**src/rtl/layer_seq.sv**
```systemverilog
// ---------------------------------------------------------------------------
// layer_seq -- sequencer for one fully-connected neural-network layer.
//
// Loads N_IN signed fixed-point activations from a valid/ready stream, then
// for each of N_OUT neurons reads N_IN weights plus one bias word from an
// external ROM (1-cycle read latency). It forms the dot product with one
// shared signed multiplier and one accumulator. The bias is added, the sum is
// rescaled by FRAC bits with a floor shift, saturated to DW bits, and each
// result is emitted on a valid/ready output stream.
//
// ROM layout: neuron j owns words j*(N_IN+1) .. j*(N_IN+1)+N_IN. The last of
// these words is the bias.
//
// Optional build macro:
//   LAYER_SEQ_RELU_EN  -- when defined, negative saturated results become 0.
//
// Ports:
//   clk        in   1     clock, rising edge
//   reset      in   1     synchronous, active-high reset
//   in_valid   in   1     activation beat valid
//   in_ready   out  1     activations accepted (IDLE/LOAD only)
//   in_data    in   DW    activation value (signed, FRAC fractional bits)
//   w_addr     out  AW    weight ROM address
//   w_data     in   DW    weight ROM data, one cycle after w_addr
//   out_valid  out  1     result valid (held until out_ready)
//   out_ready  in   1     result consumer ready
//   out_data   out  DW    saturated neuron result
//   out_idx    out  4     neuron index of out_data
//   busy       out  1     computing (not IDLE/LOAD)
//   done       out  1     one-cycle pulse after the last result handshake
// ---------------------------------------------------------------------------
module layer_seq #(
  parameter int N_IN  = 10,
  parameter int N_OUT = 8,
  parameter int DW    = 16,
  parameter int FRAC  = 8,
  parameter int AW    = 8
) (
  input  logic                 clk,
  input  logic                 reset,
  input  logic                 in_valid,
  output logic                 in_ready,
  input  logic signed [DW-1:0] in_data,
  output logic [AW-1:0]        w_addr,
  input  logic signed [DW-1:0] w_data,
  output logic                 out_valid,
  input  logic                 out_ready,
  output logic signed [DW-1:0] out_data,
  output logic [3:0]           out_idx,
  output logic                 busy,
  output logic                 done
);

  // The accumulator carries 4 guard bits, so up to 16 full-scale products
  // can be summed without wrapping.
  localparam int          ACCW   = 2 * DW + 4;
  localparam int          KW     = $clog2(N_IN + 1);
  localparam int          NW     = $clog2(N_IN);
  localparam logic [31:0] STRIDE = 32'(N_IN + 1);

  localparam logic signed [ACCW-1:0] SAT_MAX = {{(ACCW - DW + 1){1'b0}}, {(DW - 1){1'b1}}};
  localparam logic signed [ACCW-1:0] SAT_MIN = {{(ACCW - DW + 1){1'b1}}, {(DW - 1){1'b0}}};

  typedef enum logic [2:0] {
    IDLE,
    LOAD,
    ADDR,
    DRAIN,
    OUT
  } state_t;

  state_t                  r_state;
  state_t                  w_state_nxt;

  logic signed [DW-1:0]    r_act [N_IN];
  logic [NW-1:0]           r_n;
  logic [KW-1:0]           r_k;
  logic [3:0]              r_j;
  logic signed [ACCW-1:0]  r_acc;
  logic signed [DW-1:0]    r_out_data;
  logic [3:0]              r_out_idx;
  logic                    r_done;

  logic                    w_beat;
  logic                    w_last_k;
  logic                    w_last_j;
  logic signed [2*DW-1:0]  w_prod;
  logic signed [ACCW-1:0]  w_bias_ext;
  logic signed [ACCW-1:0]  w_sum;
  logic signed [ACCW-1:0]  w_shr;
  logic signed [DW-1:0]    w_sat;
  logic signed [DW-1:0]    w_res;

  // -------------------------------------------------------------------------
  // FSM state register
  // -------------------------------------------------------------------------
  // NOTE: every clocked block uses non-blocking (<=) assignments so that all
  // registers update together from values sampled before the edge.
  always_ff @(posedge clk) begin
    if (reset) r_state <= IDLE;
    else       r_state <= w_state_nxt;
  end

  assign w_last_k = (r_k == KW'(N_IN));
  assign w_last_j = (r_j == 4'(N_OUT - 1));

  // -------------------------------------------------------------------------
  // FSM next-state and state-decoded outputs
  // -------------------------------------------------------------------------
  // NOTE: each output of this block gets a default before the case statement.
  // That way no path leaves a signal unassigned, so no latch is inferred.
  always_comb begin
    w_state_nxt = r_state;
    in_ready    = 1'b0;
    out_valid   = 1'b0;
    busy        = 1'b0;
    case (r_state)
      IDLE: begin
        in_ready = 1'b1;
        if (in_valid) w_state_nxt = LOAD;
      end
      LOAD: begin
        in_ready = 1'b1;
        if (in_valid && (r_n == NW'(N_IN - 1))) w_state_nxt = ADDR;
      end
      ADDR: begin
        busy = 1'b1;
        if (w_last_k) w_state_nxt = DRAIN;
      end
      DRAIN: begin
        busy        = 1'b1;
        w_state_nxt = OUT;
      end
      OUT: begin
        busy      = 1'b1;
        out_valid = 1'b1;
        if (out_ready) w_state_nxt = w_last_j ? IDLE : ADDR;
      end
      default: w_state_nxt = IDLE;
    endcase
  end

  assign w_beat = in_valid && in_ready;

  // -------------------------------------------------------------------------
  // Activation storage
  // -------------------------------------------------------------------------
  // NOTE: the activation array has no reset. It is always fully rewritten by
  // a load before any neuron reads it, and leaving it unreset keeps it
  // mappable to plain RAM/flops without reset wiring.
  always_ff @(posedge clk) begin
    if (w_beat) r_act[r_n] <= in_data;
  end

  // -------------------------------------------------------------------------
  // Datapath: shared multiplier, accumulator, bias/rescale/saturate
  // -------------------------------------------------------------------------
  // The address issued while k>0 returns data one cycle later. That data is
  // the weight for act[k-1], so the multiplier always pairs with the previous
  // index. At k=0 the product is discarded.
  assign w_prod     = r_act[NW'(r_k - KW'(1))] * w_data;
  assign w_bias_ext = ACCW'(w_data) <<< FRAC;
  assign w_sum      = r_acc + w_bias_ext;
  assign w_shr      = w_sum >>> FRAC;

  always_comb begin
    if (w_shr > SAT_MAX)      w_sat = {1'b0, {(DW - 1){1'b1}}};
    else if (w_shr < SAT_MIN) w_sat = {1'b1, {(DW - 1){1'b0}}};
    else                      w_sat = w_shr[DW-1:0];
  end

`ifdef LAYER_SEQ_RELU_EN
  assign w_res = w_sat[DW-1] ? '0 : w_sat;
`else
  assign w_res = w_sat;
`endif

  always_ff @(posedge clk) begin
    if (reset) begin
      r_n        <= '0;
      r_k        <= '0;
      r_j        <= '0;
      r_acc      <= '0;
      r_out_data <= '0;
      r_out_idx  <= '0;
      r_done     <= 1'b0;
    end else begin
      r_done <= 1'b0;
      case (r_state)
        IDLE: begin
          if (w_beat) r_n <= r_n + NW'(1);
        end
        LOAD: begin
          if (w_beat) begin
            if (r_n == NW'(N_IN - 1)) begin
              r_n   <= '0;
              r_j   <= '0;
              r_k   <= '0;
              r_acc <= '0;
            end else begin
              r_n <= r_n + NW'(1);
            end
          end
        end
        ADDR: begin
          if (r_k != '0) r_acc <= r_acc + ACCW'(w_prod);
          // k parks on the bias address, so w_addr stays put through DRAIN/OUT.
          if (!w_last_k) r_k <= r_k + KW'(1);
        end
        DRAIN: begin
          r_out_data <= w_res;
          r_out_idx  <= r_j;
        end
        OUT: begin
          if (out_ready) begin
            r_k   <= '0;
            r_acc <= '0;
            if (w_last_j) begin
              r_j    <= '0;
              r_done <= 1'b1;
            end else begin
              r_j <= r_j + 4'd1;
            end
          end
        end
        default: ;
      endcase
    end
  end

  assign w_addr   = AW'(32'(r_j) * STRIDE + 32'(r_k));
  assign out_data = r_out_data;
  assign out_idx  = r_out_idx;
  assign done     = r_done;

endmodule

```
**config.mk**
```make
export PLATFORM = ihp-sg13g2
export DESIGN_NAME = layer_seq
export DESIGN_NICKNAME = d
export VERILOG_FILES = /design/src/rtl/layer_seq.sv
export SDC_FILE = /design/constraint.sdc
export NUM_CORES = 1
export LEC_CHECK = 0
export ABC_AREA = 1
export BUFFER_PORTS_ARGS = -buffer_cell sg13g2_buf_4
export CAP_MARGIN = 20
export CORE_MARGIN = 24
export CORE_UTILIZATION = 65
export DETAILED_ROUTE_END_ITERATION = 12
export HOLD_SLACK_MARGIN = 0.06
export PLACE_DENSITY = 0.81
export RECOVER_POWER = 100
export SYNTH_ARGS = -nofsm -noshare
export SYNTH_HDL_FRONTEND = slang
export SYNTH_SLANG_ARGS = --single-unit
```
**constraint.sdc**
```tcl
create_clock -name clk -period 7.1 [get_ports clk]
set_clock_uncertainty 0.05 [all_clocks]
set_input_delay 0.71 -clock clk [delete_from_list [all_inputs] [get_ports clk]]
set_output_delay 0.71 -clock clk [all_outputs]
set_load 0.05 [all_outputs]
```
Yosys cells after proc, flatten, opt, wreduce, memory -nomap -nowiden
Memory sizes are Yosys's and may differ from the RTL's.
Index checks and enable logic that the tools add are counted.
{"block": "op_classes", "n_addsub": 7, "eq_ne": 16, "magnitude_cmp": 2, "shifts": 0, "n_bitwise": 2, "div_mod_pow": 0, "n_reduce_logical": 15, "n_mux": 31, "multipliers": 2}
{"op": "2-to-1 mux 36 bit", "count": 4}
{"op": "case mux 36 bit (3 select lines)", "count": 1}
{"op": "adder 36 x 24 -> 36 bit", "count": 1}
{"op": "adder 36 x 32 -> 36 bit", "count": 1}
{"op": "2-to-1 mux 4 bit", "count": 9}
{"op": "multiplier 16 x 16 -> 32 bit", "count": 1}
{"op": "2-to-1 mux 16 bit", "count": 2}
{"op": "> comparator 28 x 16 -> 1 bit (second input constant)", "count": 1}
{"op": "< comparator 28 x 16 -> 1 bit (second input constant)", "count": 1}
{"op": "!= test 2 bit (second input constant)", "count": 9}
{"op": "case mux 4 bit (2 select lines)", "count": 2}
{"op": "case mux 3 bit (5 select lines)", "count": 1}
{"op": "adder 4 x 1 -> 4 bit (second input constant)", "count": 3}
{"op": "2-to-1 mux 3 bit", "count": 4}
{"op": "case mux 4 bit (3 select lines)", "count": 1}
{"op": "AND reduction 5 bit", "count": 2}
{"op": "adder 8 x 4 -> 8 bit", "count": 1}
{"op": "equality test 4 bit (second input constant)", "count": 2}
{"op": "multiplier 4 x 4 -> 8 bit (second input constant)", "count": 1}
{"op": "AND reduction 4 bit", "count": 2}
{"op": "equality test 3 x 2 -> 1 bit (second input constant)", "count": 2}
{"op": "2-to-1 mux 1 bit", "count": 6}
{"op": "OR reduction 3 bit", "count": 2}
{"op": "equality test 4 x 3 -> 1 bit (second input constant)", "count": 1}
{"op": "other kinds (12)", "count": 15}
{"block": "word_totals", "elab_cells": 84, "output_inout_bits": 32, "rom_bits": 0, "latch_bits": 0, "ff_bits": 72, "ramBits": 160, "inputBits": 36, "mem_count": 1}
{"memory": "r_act", "words": 10, "word_bits": 16, "rd": 1, "rd_clocked_by_memory_dff": 0, "write_ports": 1, "line": "75", "source": "logic signed [DW-1:0] r_act [N_IN];"}

Logic depth before layout (Yosys ltp)
Gate-level depths: netlist of the first run.
{"block": "depth", "depth_word": 6, "ltp_mapped": 62, "ltp_nobuf": 58}

Worst setup path before layout of the first run
OpenSTA, ideal clock, no wires.
{"block": "synth_timing", "kind": "input-to-reg", "startpoint": "in w_data[0]", "endpoint": "reg r_out_data[6], in the netlist out_data[6]", "path_stages": 42, "arrival_ps": 4152, "t_required_ps": 6926, "n_path_buf": 4, "slack_ps": 2773, "setup_ps": 124, "cell_sequence": "buf_8 -> buf_8 -> nand2_2 -> nor2_1 -> a21oi_1 -> a21oi_1 -> o21ai_1 -> a21oi_1 -> o21ai_1 -> a21oi_2 -> o21ai_1 -> o21ai_1 -> a21oi_2 -> nand2_1 -> nand2_2 -> o21ai_1 -> a21oi_1 -> o21ai_1 -> [... 6 more ...] -> nand2_1 -> o21ai_1 -> o21ai_1 -> o21ai_1 -> nand2_1 -> nand2_1 -> nand2_2 -> o21ai_1 -> nand3b_1 -> nand2_1 -> nand4_1 -> nand2_1 -> xnor2_1 -> nand2b_1 -> buf_4 -> buf_4 -> nand2_1 -> a21oi_1"}
{"block": "synth_via", "elab_chain_cells": 4, "elab_cells_between_ends": 5, "cone_classes": "add/sub: 1; order compare: 2; mux: 2"}
{"element": "from (decl)", "line": "45", "source": "input logic signed [DW-1:0] w_data,"}
{"element": "adder 36 x 24 -> 36 bit (*)", "line": "163", "source": "assign w_sum = r_acc + w_bias_ext;"}
{"element": "< comparator 28 x 16 -> 1 bit", "line": "168", "source": "else if (w_shr < SAT_MIN) w_sat = {1'b1, {(DW - 1){1'b0}}};"}
{"element": "2-to-1 mux 16 bit", "line": "168"}
{"element": "2-to-1 mux 16 bit (*)", "line": "167", "source": "if (w_shr > SAT_MAX) w_sat = {1'b0, {(DW - 1){1'b1}}};"}
{"element": "to (signal assigned)", "line": "211", "source": "r_out_data <= w_res;"}
{"element": "to (decl)", "line": "80", "source": "logic signed [DW-1:0] r_out_data;"}
Every way passes the cells marked *; elsewhere a longest branch is shown, timed or not.
A chain may end at the register's enable or synchronous reset.

Worst setup path after layout of the first run
{"block": "layout_timing", "startpoint": "reg r_k[1]", "endpoint": "reg r_acc[34]"}
{"block": "layout_via", "elab_chain_cells": 6, "elab_cells_between_ends": 9, "cone_classes": "add/sub: 2; mul: 1; eq/ne: 1; mux: 2; reduce/logical: 2; memory: 1"}
{"element": "from (decl)", "line": "77", "source": "logic [KW-1:0] r_k;"}
{"element": "from (signal assigned)", "line": "208", "source": "if (!w_last_k) r_k <= r_k + KW'(1);"}
{"element": "subtractor 4 x 1 -> 4 bit", "line": "161", "source": "assign w_prod = r_act[NW'(r_k - KW'(1))] * w_data;"}
{"element": "memory (10 x 16 bit)"}
{"element": "multiplier 16 x 16 -> 32 bit", "line": "161"}
{"element": "adder 36 x 32 -> 36 bit", "line": "206", "source": "if (r_k != '0) r_acc <= r_acc + ACCW'(w_prod);"}
{"element": "2-to-1 mux 36 bit", "line": "206"}
{"element": "case mux 36 bit (3 select lines)", "line": "189", "source": "case (r_state)"}
{"element": "to (signal assigned)", "line": "206"}
{"element": "to (decl)", "line": "79", "source": "logic signed [ACCW-1:0] r_acc;"}
Parallel ways exist; a longest one is shown, timed or not. The select of a mux whose other input is x is not followed.

==> impl_results.md, run 1 <==
* Congestion Overflow GR at 0
* Setup TNS at 0 ps
* Clk slew on worst S/H paths at approximately 30 ps
* Layout Utilization at 0.708
* Synth Cell Area at 45,900 um2
* Initial DRC Count at 1,415
* Worst Path Required at 7230 ps
* Final hold vios at 0
* Slew Limit Fails at 0
* Worst path arrival time at 6150 ps
* Share of layout cells above drive strength 1 at 0.0579
* Fin crit share at 0.848
* DR vias/cell at around 5.8
* RSZ-0062 raised after global routing: no
* CP Class: reg2reg
* DRC viols at 0
* Status: finished clean
* Die ar. at between 90,000 and 100,000 um2
* Router iterations before antenna repair at 5
* RePlAce Congestion at 0.512
* Crit start category: register
* Worst rel slew slack at 0.767
* Most common cell after layout, fill and taps aside: nand2_1
* Syn Inst Count at 3,806
* Core box area at 69,200 um2
* Max-cap violations at 0
* Most common cell on crit path: nand2_1
* All-Layer GR Usage at 0.119
* Largest net degree at the start of global routing at 9
* Vias at 23,907
* Leak at 1480 nW
* Power per cell area at 103 nW/um2
* Maximum fanout along the worst path at 8
* First-pass GRT wire length at 143,000 um
* Port Buffers at 67
* Hold_buf cts at 0
* FF+latch count, synth at approximately 230
* CTS sink cnt at around 230
* Worst VDD drop at 3.54 mV
* WL per Instance at 21.8 um
* Post-CTS Setup Bufs at 0
* Yosys top cell area share at 0.247
* Clock root buffer: buf_8
* Endpoints failing setup at 0
* # IOs at 68
* Die Y at 314 um
* Antenna cells at 0
* Final antenna-violating net count at 0
* TAP cells at 0
* Final net count at 4,165
* Max clock buf depth at 3
* Post-Route WL at 90,200 um
* Worst stage delay on the critical path at 300 ps
* Fillers at 3,604
* Clk Latency, worst-skew pair at 320 ps
* Crit. End Element: register
* Area growth, synth to finish at 6.73%
* Pins over their fanout limit at 0
* CP max stage cell: nor2_1
* Yosys warning count at 1
* Mean Syn Cell Area at roughly 12 um2
* Initial antenna violation count at 0
* Vias in the first global route at roughly 23,000
* Cell accounting for the most synthesized area: dfrbpq_1
* Synth area leaders: dfrbpq_1 25%, nand2_1 12%, xor2_1 11%
* # H-tree levels at 3
* Cell variety after synth at 35
* Num rows at 69
* CTS-repair resized insts at 0
* Die W at 314 um
* Sequential fraction of the synthesis area at 0.247
* Routed wl Metal4 at 4210 um
* WL Metal2 at 47,500 um
* Routed wl Metal3 at about 38,000 um
* CTS tree: done
* Hold Path Class: reg2reg
* Dpl hpwl at 74,800 um
* Clock period minus final worst setup slack at 6020 ps
* CTS Buf Count at 38
* Worst slew pin tran at a little under 600 ps
* Most frequent cells in the layout: 754 x nand2_1, 358 x xor2_1, 297 x xnor2_1, 291 x nor2_1, 282 x o21ai_1
* Initial Util at 0.663
* Fmax at between 150 and 200 MHz
==> area by class of cell <==
| class | instances | area (um2) | share of cell area |
|---|---|---|---|
| clock buffer | 41 | 1660 | 0.0339 |
| sequential | 232 | 11400 | 0.232 |
| timing repair buffer | 248 | 2050 | 0.0417 |
| multi-input combinational | 3100 | 30700 | 0.625 |
| tie | 232 | 1680 | 0.0343 |
| inverter | 277 | 1600 | 0.0327 |
==> cells by family (layout without fill, tap and decap cells) <==
family	after synthesis	count (layout)	share of synthesized area
AOI/OAI and AO/OA	698	698	0.149
xor gates and xnor gates	655	655	0.207
buffers and inverters	473	566	0.0832
DFF	232	232	0.247
other	1	232	0.000158
and+or+nand+nor	1747	1747	0.313
==> layer usage <==
metal	share of wire	GRT usage	vias up
Metal4	0.047	0.00125	19
Metal2	0.53	0.299	10534
Metal5	0.0012	0	-
Metal1	-	-	12675
Metal3	0.43	0.186	679
==> path summary, 6_finish.rpt <==
path,from,to,slack (ps),cells after the start
worst max-delay path,r_k[1],r_acc[34],1080,55
worst min-delay path,r_act[9][12],r_act[9][12],240,2
worst max register to register,r_k[1],r_acc[34],1080,55
worst min register to register,r_act[9][12],r_act[9][12],240,2
==> worst max-delay path: cells and delay by family (launching register included) <==
| kind | cells | cell delay (ps) |
|---|---|---|
| AO/OA/AOI/OAI | 1 | 80 |
| flip-flops | 1 | 210 |
| AND/OR/NAND/NOR | 43 | 3520 |
| buffers and inverters | 7 | 1320 |
| XOR/XNOR | 4 | 690 |
==> registers in the layout, summed over array words and instances (netlist names) <==
| signal | cells |
|---|---|
| done | 1 |
| out_data | 16 |
| out_idx | 4 |
| r_acc | 36 |
| r_act | 160 |
| r_j | 4 |
| r_k | 4 |
| r_n | 4 |
| r_state | 3 |
==> Yosys cell counts <==
master and number:
and2_1 97, and3_1 2, nand2_2 121, buf_8 29, buf_2 21, nor4_1 3, a21o_1 93, nand3b_1 10
inv_4 5, dfrbpq_1 232, nor2b_1 117, buf_16 3, nand2b_1 103, tiehi 1, o21ai_1 282, a21oi_2 13
buf_4 22, xor2_1 358, nand2b_2 14, nand3_1 199, or2_1 12, inv_1 255, nand4_1 9, nor3_2 3
nor3_1 14, a21oi_1 257, inv_8 2, nand2_1 740, nor2_1 288, inv_16 1, inv_2 14, nor2_2 15
xnor2_1 297, buf_1 121, a22oi_1 53
==> stage by stage <==
stage	hold WS, ps	instance area, um2	setup slack [ps]	cells	power, mW
after floorplan	216	47600	2770	4037	3.64
after global placement	226	47700	1650	4089	3.88
after detailed placement	229	47700	1480	4089	3.92
after CTS	237	49400	1470	4130	5.07
after global routing	243	49000	443	4130	5.32
final	236	49000	1080	4130	5.07
==> report_power, final <==
part           switching, mW  total (mW)  internal (mW)
Sequential            0.0915        2.19           2.10
Clock                  0.403        1.15          0.746
Combinational           1.06        1.73          0.665
Power figures use the tool's default switching activity.
==> inputs of run 2 (changes only) <==
- CORE_UTILIZATION: 65 -> 59
- PLACE_DENSITY: 0.81 -> 0.78
- clock period: 7.1 -> 5.15 ns (I/O delays scaled with it)
==> impl_results.md, run 2 (same netlist as run 1, synthesis figures left out) <==
* First-pass GRT wire length at 148,000 um
* Post-Route WL at 95,700 um
* Most common cell after layout, fill and taps aside: nand2_1
* Max clock buf depth at 3
* Antenna cells at 0
* Layout Utilization at 0.662
* Clk Latency, worst-skew pair at about 260 ps
* Clk slew on worst S/H paths at about 20 ps
* Fmax at 199 MHz
* All-Layer GR Usage at 0.114
* WL per Instance at 22.4 um
* Crit. End Element: register
* DRC viols at 0
* Setup TNS at 0 ps
* Worst setup margin at 135 ps
* Max-cap violations at 0
* Most common cell on crit path: buf_1
* Clock root buffer: buf_16
* Final antenna-violating net count at 0
* Clock period minus final worst setup slack at 5010 ps
* Die W at around 330 um
* Final net count at 4,308
* Biggest register: r_act
* Leak at ~1900 nW
* Dpl hpwl at a little under 80,000 um
* Vias at 24,725
* Hold Path Class: reg2reg
* Port Buffers at 67
* # IOs at between 60 and 70
* Worst VDD drop at 7.67 mV
* Slew Limit Fails at 0
* Largest register FFs at 160
* CTS tree: done
* Die ar. at 107,000 um2
* Share of layout cells above drive strength 1 at 0.0850
* Fin crit share at 0.974
* Worst rel slew slack at 0.710
* Worst Path Required at 5240 ps
* Pre-CTS setup slack at 135 ps
* TAP cells at 0
* Placed inst area at 48,000 um2
* Worst path arrival time at 5100 ps
* Endpoints failing setup at 0
* Die Y at approximately 330 um
* Core box area at 77,000 um2
* Pins over their fanout limit at 0
* Final std cell area, no fill at 51,000 um2
* Status: finished clean
* Maximum fanout along the worst path at 7
* RSZ-0062 raised after global routing: yes
* Most frequent cells in the layout: 727 x nand2_1, 358 x xor2_1, 297 x xnor2_1, 294 x buf_1, 282 x o21ai_1
* Placed cells at roughly 4,100
* CTS sink cnt at 232
* Largest net degree at the start of global routing at 9
* CP Class: reg2reg
* Congestion Overflow GR at 0
* Vias in the first global route at between 20,000 and 25,000
* RePlAce Congestion at 0.527
* Router iterations before antenna repair at 5
* Area growth, synth to finish at 11.0%
* CTS Buf Count at 38
* DR vias/cell at roughly 5.8
* Crit start category: register
* Worst slew pin tran at about 730 ps
* Final hold slack at 236 ps
* Initial Util at 0.597
* CP max stage cell: dfrbpq_2
* Worst stage delay on the critical path at 240 ps
* Initial DRC Count at 1,474
* Finished Layout Cells at 4,273
* # H-tree levels at 3
* Initial antenna violation count at 0
* R2R setup slack at between 100 and 150 ps
* Power per cell area at 144 nW/um2
* Num rows at 73
* Total Power at around 7.3 mW
* Final hold vios at 0
run 2: layout make-up:
type,count,area [um2]
multi-input cells,3100,30900
fillers,4195,26000
flip-flops and latches,232,11400
repair buffers,391,3570
clock buffers,41,1860
tie cells,232,1680
inverters,277,1620
run 2: worst paths after layout:
path / from / end / cells after the start
max reg2reg: r_k[0] / r_acc[17] / 43
min reg2reg: r_act[9][4] / r_act[9][4] / 2
max: r_k[0] / r_acc[17] / 43
min: r_act[9][4] / r_act[9][4] / 2
run 2: power breakdown:
part / total, mW / internal, mW / switching, mW
sequential: 3.04 / 2.89 / 0.144
clock: 1.75 / 1.16 / 0.586
combinational: 2.56 / 1.02 / 1.53
total: 7.34 / 5.07 / 2.26
run 2: timing repair:
item	in CTS	in global routing
hold buffers	0	0
setup buffers	0	119
endpoints found under the setup margin	0	18
hold endpoints to repair	0	0
gates resized for setup	0	67
run 2: metal layers:
metal,routed length (um),GRT usage
Metal2,49200,0.284
Metal3,41400,0.181
Metal4,5000,0.00135
Metal5,27,0
run 2: worst max-delay path, delay by kind of cell, from the launching register on:
kind,cells,cell delay (ps)
AOI/OAI and AO/OA,4,350
xor gates and xnor gates,12,1980
DFF,1,240
and+or+nand+nor,10,960
buffers and inverters,17,1310
